File: src/rtl/trng_word_engine.sv
// rtl/trng_word_engine.sv - multi-source TRNG sampler, debiaser, health test and word packer
//
// Ports:
//   clk, rst      : clock; synchronous active-high reset
//   enable        : run enable; low freezes divider, debias state and word assembly
//   entropy_in    : asynchronous ring-oscillator outputs (NUM_SRC bits)
//   sample_div    : sample period minus 1 in clk cycles (0 = every cycle)
//   vn_en         : 1 = von Neumann debias, 0 = raw samples
//   health_clr    : pulse clearing health_fail and the repetition counter
//   word_data     : completed random word (WORD_W bits)
//   word_valid    : word_data holds a complete word
//   word_ready    : consumer accepts the word when word_valid and word_ready are high
//   health_fail   : sticky repetition-count failure
//   drop_cnt      : saturating count of whole words lost while the output was full
module trng_word_engine #(
    parameter int NUM_SRC   = 8,
    parameter int WORD_W    = 32,
    parameter int DIV_W     = 8,
    parameter int RCT_LIMIT = 16
) (
    input  logic               clk,
    input  logic               rst,
    input  logic               enable,
    input  logic [NUM_SRC-1:0] entropy_in,
    input  logic [DIV_W-1:0]   sample_div,
    input  logic               vn_en,
    input  logic               health_clr,
    output logic [WORD_W-1:0]  word_data,
    output logic               word_valid,
    input  logic               word_ready,
    output logic               health_fail,
    output logic [15:0]        drop_cnt
);

    localparam int               CNT_W    = $clog2(WORD_W);
    localparam logic [CNT_W-1:0] LAST_BIT = CNT_W'(WORD_W - 1);
    localparam logic [7:0]       RCT_MAX  = 8'(RCT_LIMIT);

    typedef enum logic {VN_IDLE, VN_HAVE1} vn_state_t;

    logic [NUM_SRC-1:0] sync_a, sync_b;
    logic               comb_bit;
    logic [DIV_W-1:0]   div_cnt;
    logic               tick;
    logic               samp, samp_v;
    logic [7:0]         rct_cnt, rct_next;
    logic               prev_samp;
    vn_state_t          vn_state, vn_next;
    logic               vn_first;
    logic               step;
    logic               emit, acc_bit;
    logic               accept, done, handshake;
    logic [WORD_W-1:0]  shreg, word_next;
    logic [CNT_W-1:0]   bit_cnt;

    // Two-flop synchroniser per source, then XOR-combine
    always_ff @(posedge clk) begin
        if (rst) begin
            sync_a <= '0;
            sync_b <= '0;
        end else begin
            sync_a <= entropy_in;
            sync_b <= sync_a;
        end
    end

    assign comb_bit = ^sync_b;

    // >= rather than == so a sample_div lowered below the running count
    // still fires on the very next compare instead of waiting for wrap-around.
    assign tick = enable && (div_cnt >= sample_div);

    always_ff @(posedge clk) begin
        if (rst) begin
            div_cnt <= '0;
            samp    <= 1'b0;
            samp_v  <= 1'b0;
        end else begin
            if (enable) begin
                div_cnt <= tick ? '0 : div_cnt + DIV_W'(1);
            end
            if (tick) begin
                samp <= comb_bit;
            end
            samp_v <= tick;
        end
    end

    // Repetition count: a zero count means no reference sample yet
    always_comb begin
        rct_next = 8'd1;
        if (rct_cnt != 8'd0 && samp == prev_samp) begin
            rct_next = (rct_cnt == RCT_MAX) ? rct_cnt : rct_cnt + 8'd1;
        end
    end

    always_ff @(posedge clk) begin
        if (rst) begin
            rct_cnt     <= 8'd0;
            prev_samp   <= 1'b0;
            health_fail <= 1'b0;
        end else if (health_clr) begin
            rct_cnt     <= 8'd0;
            health_fail <= 1'b0;
        end else if (samp_v) begin
            rct_cnt   <= rct_next;
            prev_samp <= samp;
            if (rct_next == RCT_MAX) begin
                health_fail <= 1'b1;
            end
        end
    end

    // Von Neumann corrector
    assign step = enable && samp_v;

    always_ff @(posedge clk) begin
        if (rst) begin
            vn_state <= VN_IDLE;
            vn_first <= 1'b0;
        end else begin
            vn_state <= vn_next;
            if (vn_en && step && vn_state == VN_IDLE) begin
                vn_first <= samp;
            end
        end
    end

    always_comb begin
        vn_next = vn_state;
        if (!vn_en) begin
            vn_next = VN_IDLE;
        end else if (step) begin
            vn_next = (vn_state == VN_IDLE) ? VN_HAVE1 : VN_IDLE;
        end
    end

    always_comb begin
        emit    = 1'b0;
        acc_bit = 1'b0;
        if (step) begin
            if (!vn_en) begin
                emit    = 1'b1;
                acc_bit = samp;
            end else if (vn_state == VN_HAVE1 && vn_first != samp) begin
                emit    = 1'b1;
                acc_bit = vn_first;
            end
        end
    end

    // Word assembly, LSB-first
    assign accept    = emit && !health_fail;
    assign done      = accept && (bit_cnt == LAST_BIT);
    assign handshake = word_valid && word_ready;

    always_comb begin
        word_next          = shreg;
        word_next[bit_cnt] = acc_bit;
    end

    always_ff @(posedge clk) begin
        if (rst) begin
            shreg      <= '0;
            bit_cnt    <= '0;
            word_data  <= '0;
            word_valid <= 1'b0;
            drop_cnt   <= 16'd0;
        end else begin
            if (accept) begin
                shreg   <= word_next;
                bit_cnt <= done ? '0 : bit_cnt + CNT_W'(1);
            end
            if (done) begin
                // Output register free or being emptied this cycle: load; else drop
                if (!word_valid || word_ready) begin
                    word_data  <= word_next;
                    word_valid <= 1'b1;
                end else if (drop_cnt != 16'hFFFF) begin
                    drop_cnt <= drop_cnt + 16'd1;
                end
            end else if (handshake) begin
                word_valid <= 1'b0;
            end
        end
    end

endmodule

File: config.mk
export PLATFORM = asap7
export DESIGN_NAME = trng_word_engine
export DESIGN_NICKNAME = d
export VERILOG_FILES = /design/src/rtl/trng_word_engine.sv
export SDC_FILE = /design/constraint.sdc
export NUM_CORES = 1
export LEC_CHECK = 0
export ABC_AREA = 1
export BUFFER_PORTS_ARGS = -buffer_cell BUFx2_ASAP7_75t_R
export CORE_MARGIN = 3
export CORE_UTILIZATION = 45
export CORNER = TC
export DETAILED_ROUTE_END_ITERATION = 8
export HOLD_SLACK_MARGIN = 12.0
export PLACE_DENSITY = 0.65
export SYNTH_ARGS = -nofsm -noshare
export SYNTH_HDL_FRONTEND = slang
export SYNTH_SLANG_ARGS = --single-unit
export TNS_END_PERCENT = 1
File: constraint.sdc
# times in ps, capacitances in fF
create_clock -name clk -period 620 [get_ports clk]
set_input_delay 62 -clock clk [delete_from_list [all_inputs] [get_ports clk]]
set_output_delay 62 -clock clk [all_outputs]
set_load 1 [all_outputs]
==> results of run 1 <==
-- power breakdown --
part,switching (uW),internal (uW),leakage (uW)
Sequential,1.25,240,0.0272
Combinational,10.3,9.18,0.0659
Clock,106,169,0.00824
Total,117,418,0.101
-- stage by stage --
step                power (uW)  hold slack [ps]  utilization [%]
finish                     535             17.6             51.8
global route               547             12.2             51.8
CTS                        538             12.5             51.5
detailed placement         266             49.2             48.5
global placement           266             49.1             48.5
floorplan                  263             48.9                -
-- Yosys cell counts (2+ instances only) --
| library cell | n |
|---|---|
| BUFx4f | 2 |
| INVx3 | 2 |
| AOI211x1 | 21 |
| NOR3x1 | 6 |
| INVx1 | 109 |
| INVx2 | 2 |
| AOI21x1 | 61 |
| OR3x1 | 11 |
| OA22x2 | 2 |
| AND3x1 | 32 |
| OA211x2 | 8 |
| XOR2x2 | 23 |
| AO21x1 | 57 |
| NOR2x1 | 95 |
| NOR2x2 | 2 |
| DFFHQNx1 | 124 |
| NAND3x1 | 8 |
| BUFx2 | 33 |
| XNOR2x2 | 6 |
| NAND2x1 | 76 |
| AND2x2 | 13 |
| NAND2x2 | 3 |
| OA21x2 | 37 |
| BUFx6f | 3 |
| OAI21x1 | 19 |
-- cells in the final DEF, fill, tap and decap left out, types with 23 or more instances in the layout --
cell type,synthesis,layout
AND3x1,32,32
AO21x1,57,57
AOI21x1,61,61
BUFx2,33,86
DFFHQNx1,124,124
INVx1,109,109
NAND2x1,76,76
NOR2x1,95,95
OA21x2,37,37
XOR2x2,23,23
-- kinds of logic (layout without fill, tap and decap cells) --
family / count (synthesis) / count (layout) / synth area share, %
simple gates: 249 / 249 / 24.2
flops: 124 / 124 / 37.9
xor+xnor: 29 / 29 / 4.88
buf+inv: 152 / 236 / 8.59
compound gates: 206 / 206 / 24.2
fa+ha+maj: 1 / 1 / 0.138
-- layout make-up --
type,count,area share (%)
Multi-Input combinational cell,485,47.4
Tap cell,106,2.87
Clock inverter,10,0.813
Inverter,113,4.67
Clock buffer,22,4.43
Sequential cell,124,33.6
Timing Repair Buffer,91,6.23
-- worst reg2reg max path, stage by stage (launching register included) --
cell	delay [ps]
DFFHQNx1	92
INVx3	40
NAND2x2	17
INVx2	15
NAND2x1	12
AOI21x1	62
NAND2x2	36
NOR2x2	58
BUFx3	63
NOR2x1	26
AOI211x1	17
-- worst paths after layout --
path                                    start            end  slack, ps
worst max-delay path                   samp_v  word_data[29]        162
worst min register to register      sync_a[6]      sync_b[6]         44
worst max register to register         samp_v  word_data[29]        162
worst min-delay path            entropy_in[7]      sync_a[7]         18
-- state kept, by name (all words and copies together), names as in the netlist --
signal	cells
samp_v	1
word_data	32
samp	1
health_fail	1
vn_state	1
bit_cnt	5
div_cnt	8
prev_samp	1
drop_cnt	16
shreg	32
vn_first	1
rct_cnt	8
sync_b	8
word_valid	1
sync_a	8
-- layer usage --
layer / wire, um / part of all wire [%] / GRT usage, %
M7: 0 / 0 / 0
M6: 0 / 0 / 0
M5: 61 / 3.5 / 1.48
M4: 127 / 7.2 / 2.27
M3: 859 / 49 / 10.1
M2: 710 / 40 / 10.7
-- timing repair --
item,CTS,global route
hold buffers,9,7
hold endpoints to repair,9,7
setup endpoints to repair,0,0
==> flow_metrics.tcl, run 1 <==
set metrics [dict create \
    cts_made_buffers 17 \
    viasPerCell 6.52 \
    cp_num_cells 10 \
    finalMaxSlewViolations 0 \
    cts.repair.resized 0 \
    placedCellCount 903 \
    arrival_ps 520 \
    crit_top_cell "NAND2x2" \
    dp_hpwl_mm 1.28 \
    outcome "finished, final reports clean" \
    grt_usage_pct 5.05 \
    yosysTopAreaCell "DFFHQNx1" \
    period_share_pct 73.8 \
    cp-end-kind "register" \
    cts_root_buf "BUFx4" \
    grt_pass1_wl_mm 2.84 \
    crit_type "register to register" \
    vdd_drop_max_mv 1.78 \
    die_h_um 20.6 \
    syn-num-nets 783 \
    layout.nets 854 \
    critPathLaunchType "register" \
    synth_top_area_share_pct 37.9 \
    ios 72 \
    gr-total-overflow 0 \
    power_leakage_uw 0.101 \
    multi_input_area_sq_um 51.0 \
    dieArea_sq_um 423 \
    synth_seq_cells 124 \
    synth_area_leaders "DFFHQNx1 38%, NOR2x1 8.7%, AOI21x1 7.5%, NAND2x1 7.0%, AO21x1 5.2%" \
    first_global_vias 5875 \
    via_count 6204 \
    hold_viol 0 \
    layout_setup_ws_ps 162 \
    crit_family "simple AND/OR/NAND/NOR gates" \
    syn2layout_area_growth_pct 12.9 \
    placed_cell_area_sq_um 101 \
    hp-class "primary input to register" \
    power.density_nw_per_um2 4970 \
    whs_path_depth 3 \
    htreeDepth 4 \
    drt_wl_total_mm 1.76 \
    drc_errors 0 \
    timing.fmax_mhz 2190 \
    slowest_delay_ps 92 \
    first_pass_iters 4 \
    design_area_sq_um 108 \
    diodes 0 \
    synth.distinct_cells 31 \
    dieWidth_um 20.6 \
    r2r_cells 10 \
    async_flop_share_pct 0 \
    crit_fanout 21 \
    place_congestion 0.531 \
    portBuffers 71 \
    final.min_clock_period_ps 458 \
    maxCapViolCount 0 \
    clk_pin_slew_ps 14 \
    syn_inst 761 \
    setup_tns_ps 0 \
    critPathBufInv 3 \
    postSynthAreaPerCell_sq_um 0.125 \
    postCtsSetupBuffers 0 \
    row_count 53 \
    start_util_pct 45.9 \
    final-seq-area_sq_um 36.2 \
    cts_buffer_depth 2 \
    syn-cell-area_sq_um 95.4 \
    grt_max_degree 49 \
    cts_tree "done" \
    core_area_sq_um 208 \
    wl_per_cell_um 1.85 \
    tightest_slew_ps 283 \
    pre_cts_slack_ps 161 \
    ys_warn_count 1 \
    setup_viol 0 \
    rsz0062_at_grt "false" \
    yosys_most_used_dff "DFFHQNx1" \
    instances_no_fill 951 \
    cts_sinks 124 \
    num-fill-cells 1079 \
    cp_slowest_cell "DFFHQNx1" \
    path_cells "INVx3, NAND2x2, INVx2, NAND2x1, AOI21x1, NAND2x2, NOR2x2, BUFx3, NOR2x1, AOI211x1" \
    yosysSeqAreaShare_pct 37.9 \
    relSlewSlack_pct 11.6 \
    drive_gt1_share_pct 26.4 \
    drtAntennaViolNets 0 \
    drt_iter0_drc 118 \
    clock_skew_ps 6.23 \
    clk_latency_ps 84 \
    crit_required_ps 682 \
]
Note: power is estimated with default switching activity, not from simulation.
==> inputs of run 2 (changes only) <==
--- a/config.mk
+++ b/config.mk
@@ -12,7 +12,7 @@
 export CORNER = TC
 export DETAILED_ROUTE_END_ITERATION = 8
 export HOLD_SLACK_MARGIN = 12.0
-export PLACE_DENSITY = 0.65
+export PLACE_DENSITY = 0.68
 export SYNTH_ARGS = -nofsm -noshare
 export SYNTH_HDL_FRONTEND = slang
 export SYNTH_SLANG_ARGS = --single-unit
==> constraint.sdc (replaced) <==
# times in ps, capacitances in fF
create_clock -name clk -period 370 [get_ports clk]
set_input_delay 37 -clock clk [delete_from_list [all_inputs] [get_ports clk]]
set_output_delay 37 -clock clk [all_outputs]
set_load 1 [all_outputs]
==> run 2 against run 1 <==
Against the previous run:
- combinational power up 83%
- first-iteration DRC count down 16%
- sequential cell count unchanged
- register-to-register slack worse by 140 ps
- global-route usage down 0.050 points
- die area unchanged
- clock-buffer cell count up 5
- via count down 0.81%
- final cell count up 2.7%
==> flow_metrics.tcl, run 2 (same netlist as run 1, synthesis figures left out) <==
set metrics [dict create \
    outcome "finished, final reports clean" \
    p_sw_uw 199 \
    portBuffers 71 \
    cts_tree "done" \
    cts_root_buf "BUFx4" \
    cp_slowest_cell "DFFHQNx1" \
    grtUsagem4_pct 2.11 \
    dieWidth_um 20.6 \
    use_m3_pct 9.26 \
    htreeDepth 4 \
    critPathLaunchType "register" \
    dieArea_sq_um 423 \
    place_congestion 0.547 \
    intPower_uw 793 \
    wl_m4_um 119 \
    wl_m2_um 743 \
    start_util_pct 45.9 \
    crit_fanout 36 \
    slowest_delay_ps 70 \
    critPathBufInv 3 \
    first_pass_iters 4 \
    power_leakage_uw 0.108 \
    rsz0062_at_grt "false" \
    postCtsSetupBuffers 0 \
    hold_start "rst" \
    crit_type "register to register" \
    finalMaxSlewViolations 0 \
    vdd_drop_max_mv 2.92 \
    gr-total-overflow 0 \
    first_global_vias 5763 \
    crit_family "buffers and inverters" \
    cp-end-kind "register" \
    setup_viol 0 \
    whs_path_depth 5 \
    swShare_pct 20.1 \
    period_share_pct 94.4 \
    placed_cell_area_sq_um 102 \
    cts_sinks 124 \
    path_cells "XOR2x2, NAND2x1, AOI21x1, BUFx6f, INVx1, BUFx6f, AO21x1, AOI21x1" \
    timing.fmax_mhz 2860 \
    num-fill-cells 1107 \
    final_common_cell "DFFHQNx1" \
    layout_setup_ws_ps 20.7 \
    drc_errors 0 \
    arrival_ps 417 \
    seqPwrFrac_pct 40.6 \
    r2r_end "shreg[15]" \
    maxCapViolCount 0 \
    grt_usage_pct 5.00 \
    grtUsagem2_pct 11.2 \
    grt_busiest_layer "M2" \
    cts.repair.resized 0 \
    hold_end "drop_cnt[1]" \
    holdWs_ps 16.9 \
    wl_per_cell_um 1.78 \
    drt_iter0_drc 99 \
    grt_pass1_wl_mm 2.80 \
    power_frac_comb_pct 3.6 \
    hold_viol 0 \
    power.density_nw_per_um2 8910 \
    core_area_sq_um 208 \
    final.min_clock_period_ps 349 \
    r2r-start "samp" \
    die_h_um 20.6 \
    reg.largest.list "shreg (32), word_data (32), drop_cnt (16)" \
    row_count 53 \
    wl_m3_um 806 \
    drive_gt1_share_pct 28.6 \
    hp-class "primary input to register" \
    relSlewSlack_pct 42.5 \
    final_cell_mix "124 x DFFHQNx1, 109 x INVx1, 102 x BUFx2, 95 x NOR2x1, 76 x NAND2x1" \
    r2r_cells 8 \
    diodes 0 \
    setup_tns_ps 0 \
    ios 72 \
    clk_latency_ps 85 \
    layout.nets 880 \
    p_clk_share_pct 55.8 \
    drtAntennaViolNets 0 \
    pre_cts_slack_ps 25.5 \
    clk_pin_slew_ps 15 \
    cts_buffer_depth 2 \
    via_count 6154 \
    design_area_sq_um 111 \
    syn2layout_area_growth_pct 16.8 \
    viasPerCell 6.30 \
    dp_hpwl_mm 1.24 \
    tightest_slew_ps 184 \
    drt_wl_total_mm 1.74 \
    cts_made_buffers 17 \
    clock_skew_ps 6.11 \
    crit_required_ps 438 \
    grt_max_degree 64 \
    reg2reg_slack_ps 21 \
]
==> run 2: final cells by class <==
type                    count  area (sq um)  share of cell area, %
flip-flops and latches    124          36.2                   32.4
multi-input cells         485          51.0                   45.8
clock inverters             5         0.700                  0.628
inverters                 113          5.03                   4.51
well taps                 106          3.09                   2.77
clock buffers              27          6.40                   5.74
repair buffers            117          9.04                   8.11
==> run 2: routing by layer <==
layer / share of wire (%) / vias to the layer above
M7: 0 / -
M6: 0 / 0
M5: 3.9 / 0
M4: 6.8 / 60
M3: 46 / 184
M2: 43 / 3274
M1: - / 2636
==> run 2: power groups by stage <==
| stage | Combinational [uW] | Clock (uW) | Sequential (uW) |
|---|---|---|---|
| 2_1_floorplan | 24.5 | 0 | 416 |
| 3_3_place_gp | 29.9 | 0 | 416 |
| 3_5_place_dp | 30.0 | 0 | 416 |
| 4_1_cts | 35.9 | 560 | 404 |
| 5_1_grt | 37.4 | 573 | 403 |
| 6_report | 35.6 | 554 | 404 |
==> run 2: metrics by stage <==
step	cells	total power, uW	util (%)
final	977	993	53.6
after floorplan	761	440	-
after CTS	977	999	53.6
after global placement	913	446	49.1
after global routing	977	1010	53.6
after detailed placement	913	446	49.1
==> run 2: what timing repair did <==
| action | in CTS | in global routing |
|---|---|---|
| endpoints found under the hold margin | 32 | 0 |
| setup endpoints to repair | 0 | 0 |
| hold buffers | 32 | 0 |
==> run 2: worst max path at each step <==
stage / start / endpoint / slack [ps] / depth (start not counted)
2_1_floorplan: samp_v / drop_cnt[9] / 62 / 11
3_3_place_gp: samp_v / shreg[24] / 30 / 10
3_5_place_dp: samp_v / shreg[28] / 26 / 10
4_1_cts: bit_cnt[3] / word_data[21] / 22 / 8
5_1_grt: bit_cnt[4] / word_data[12] / 5 / 8
6_report: samp / shreg[15] / 21 / 8
==> run 2: worst register-to-register path, delay by kind of cell, from the launching register on <==
family,cells,stage delay [ps]
buf+inv,3,131
compound gates,3,79
flops,1,70
xor+xnor,1,45
simple gates,1,10
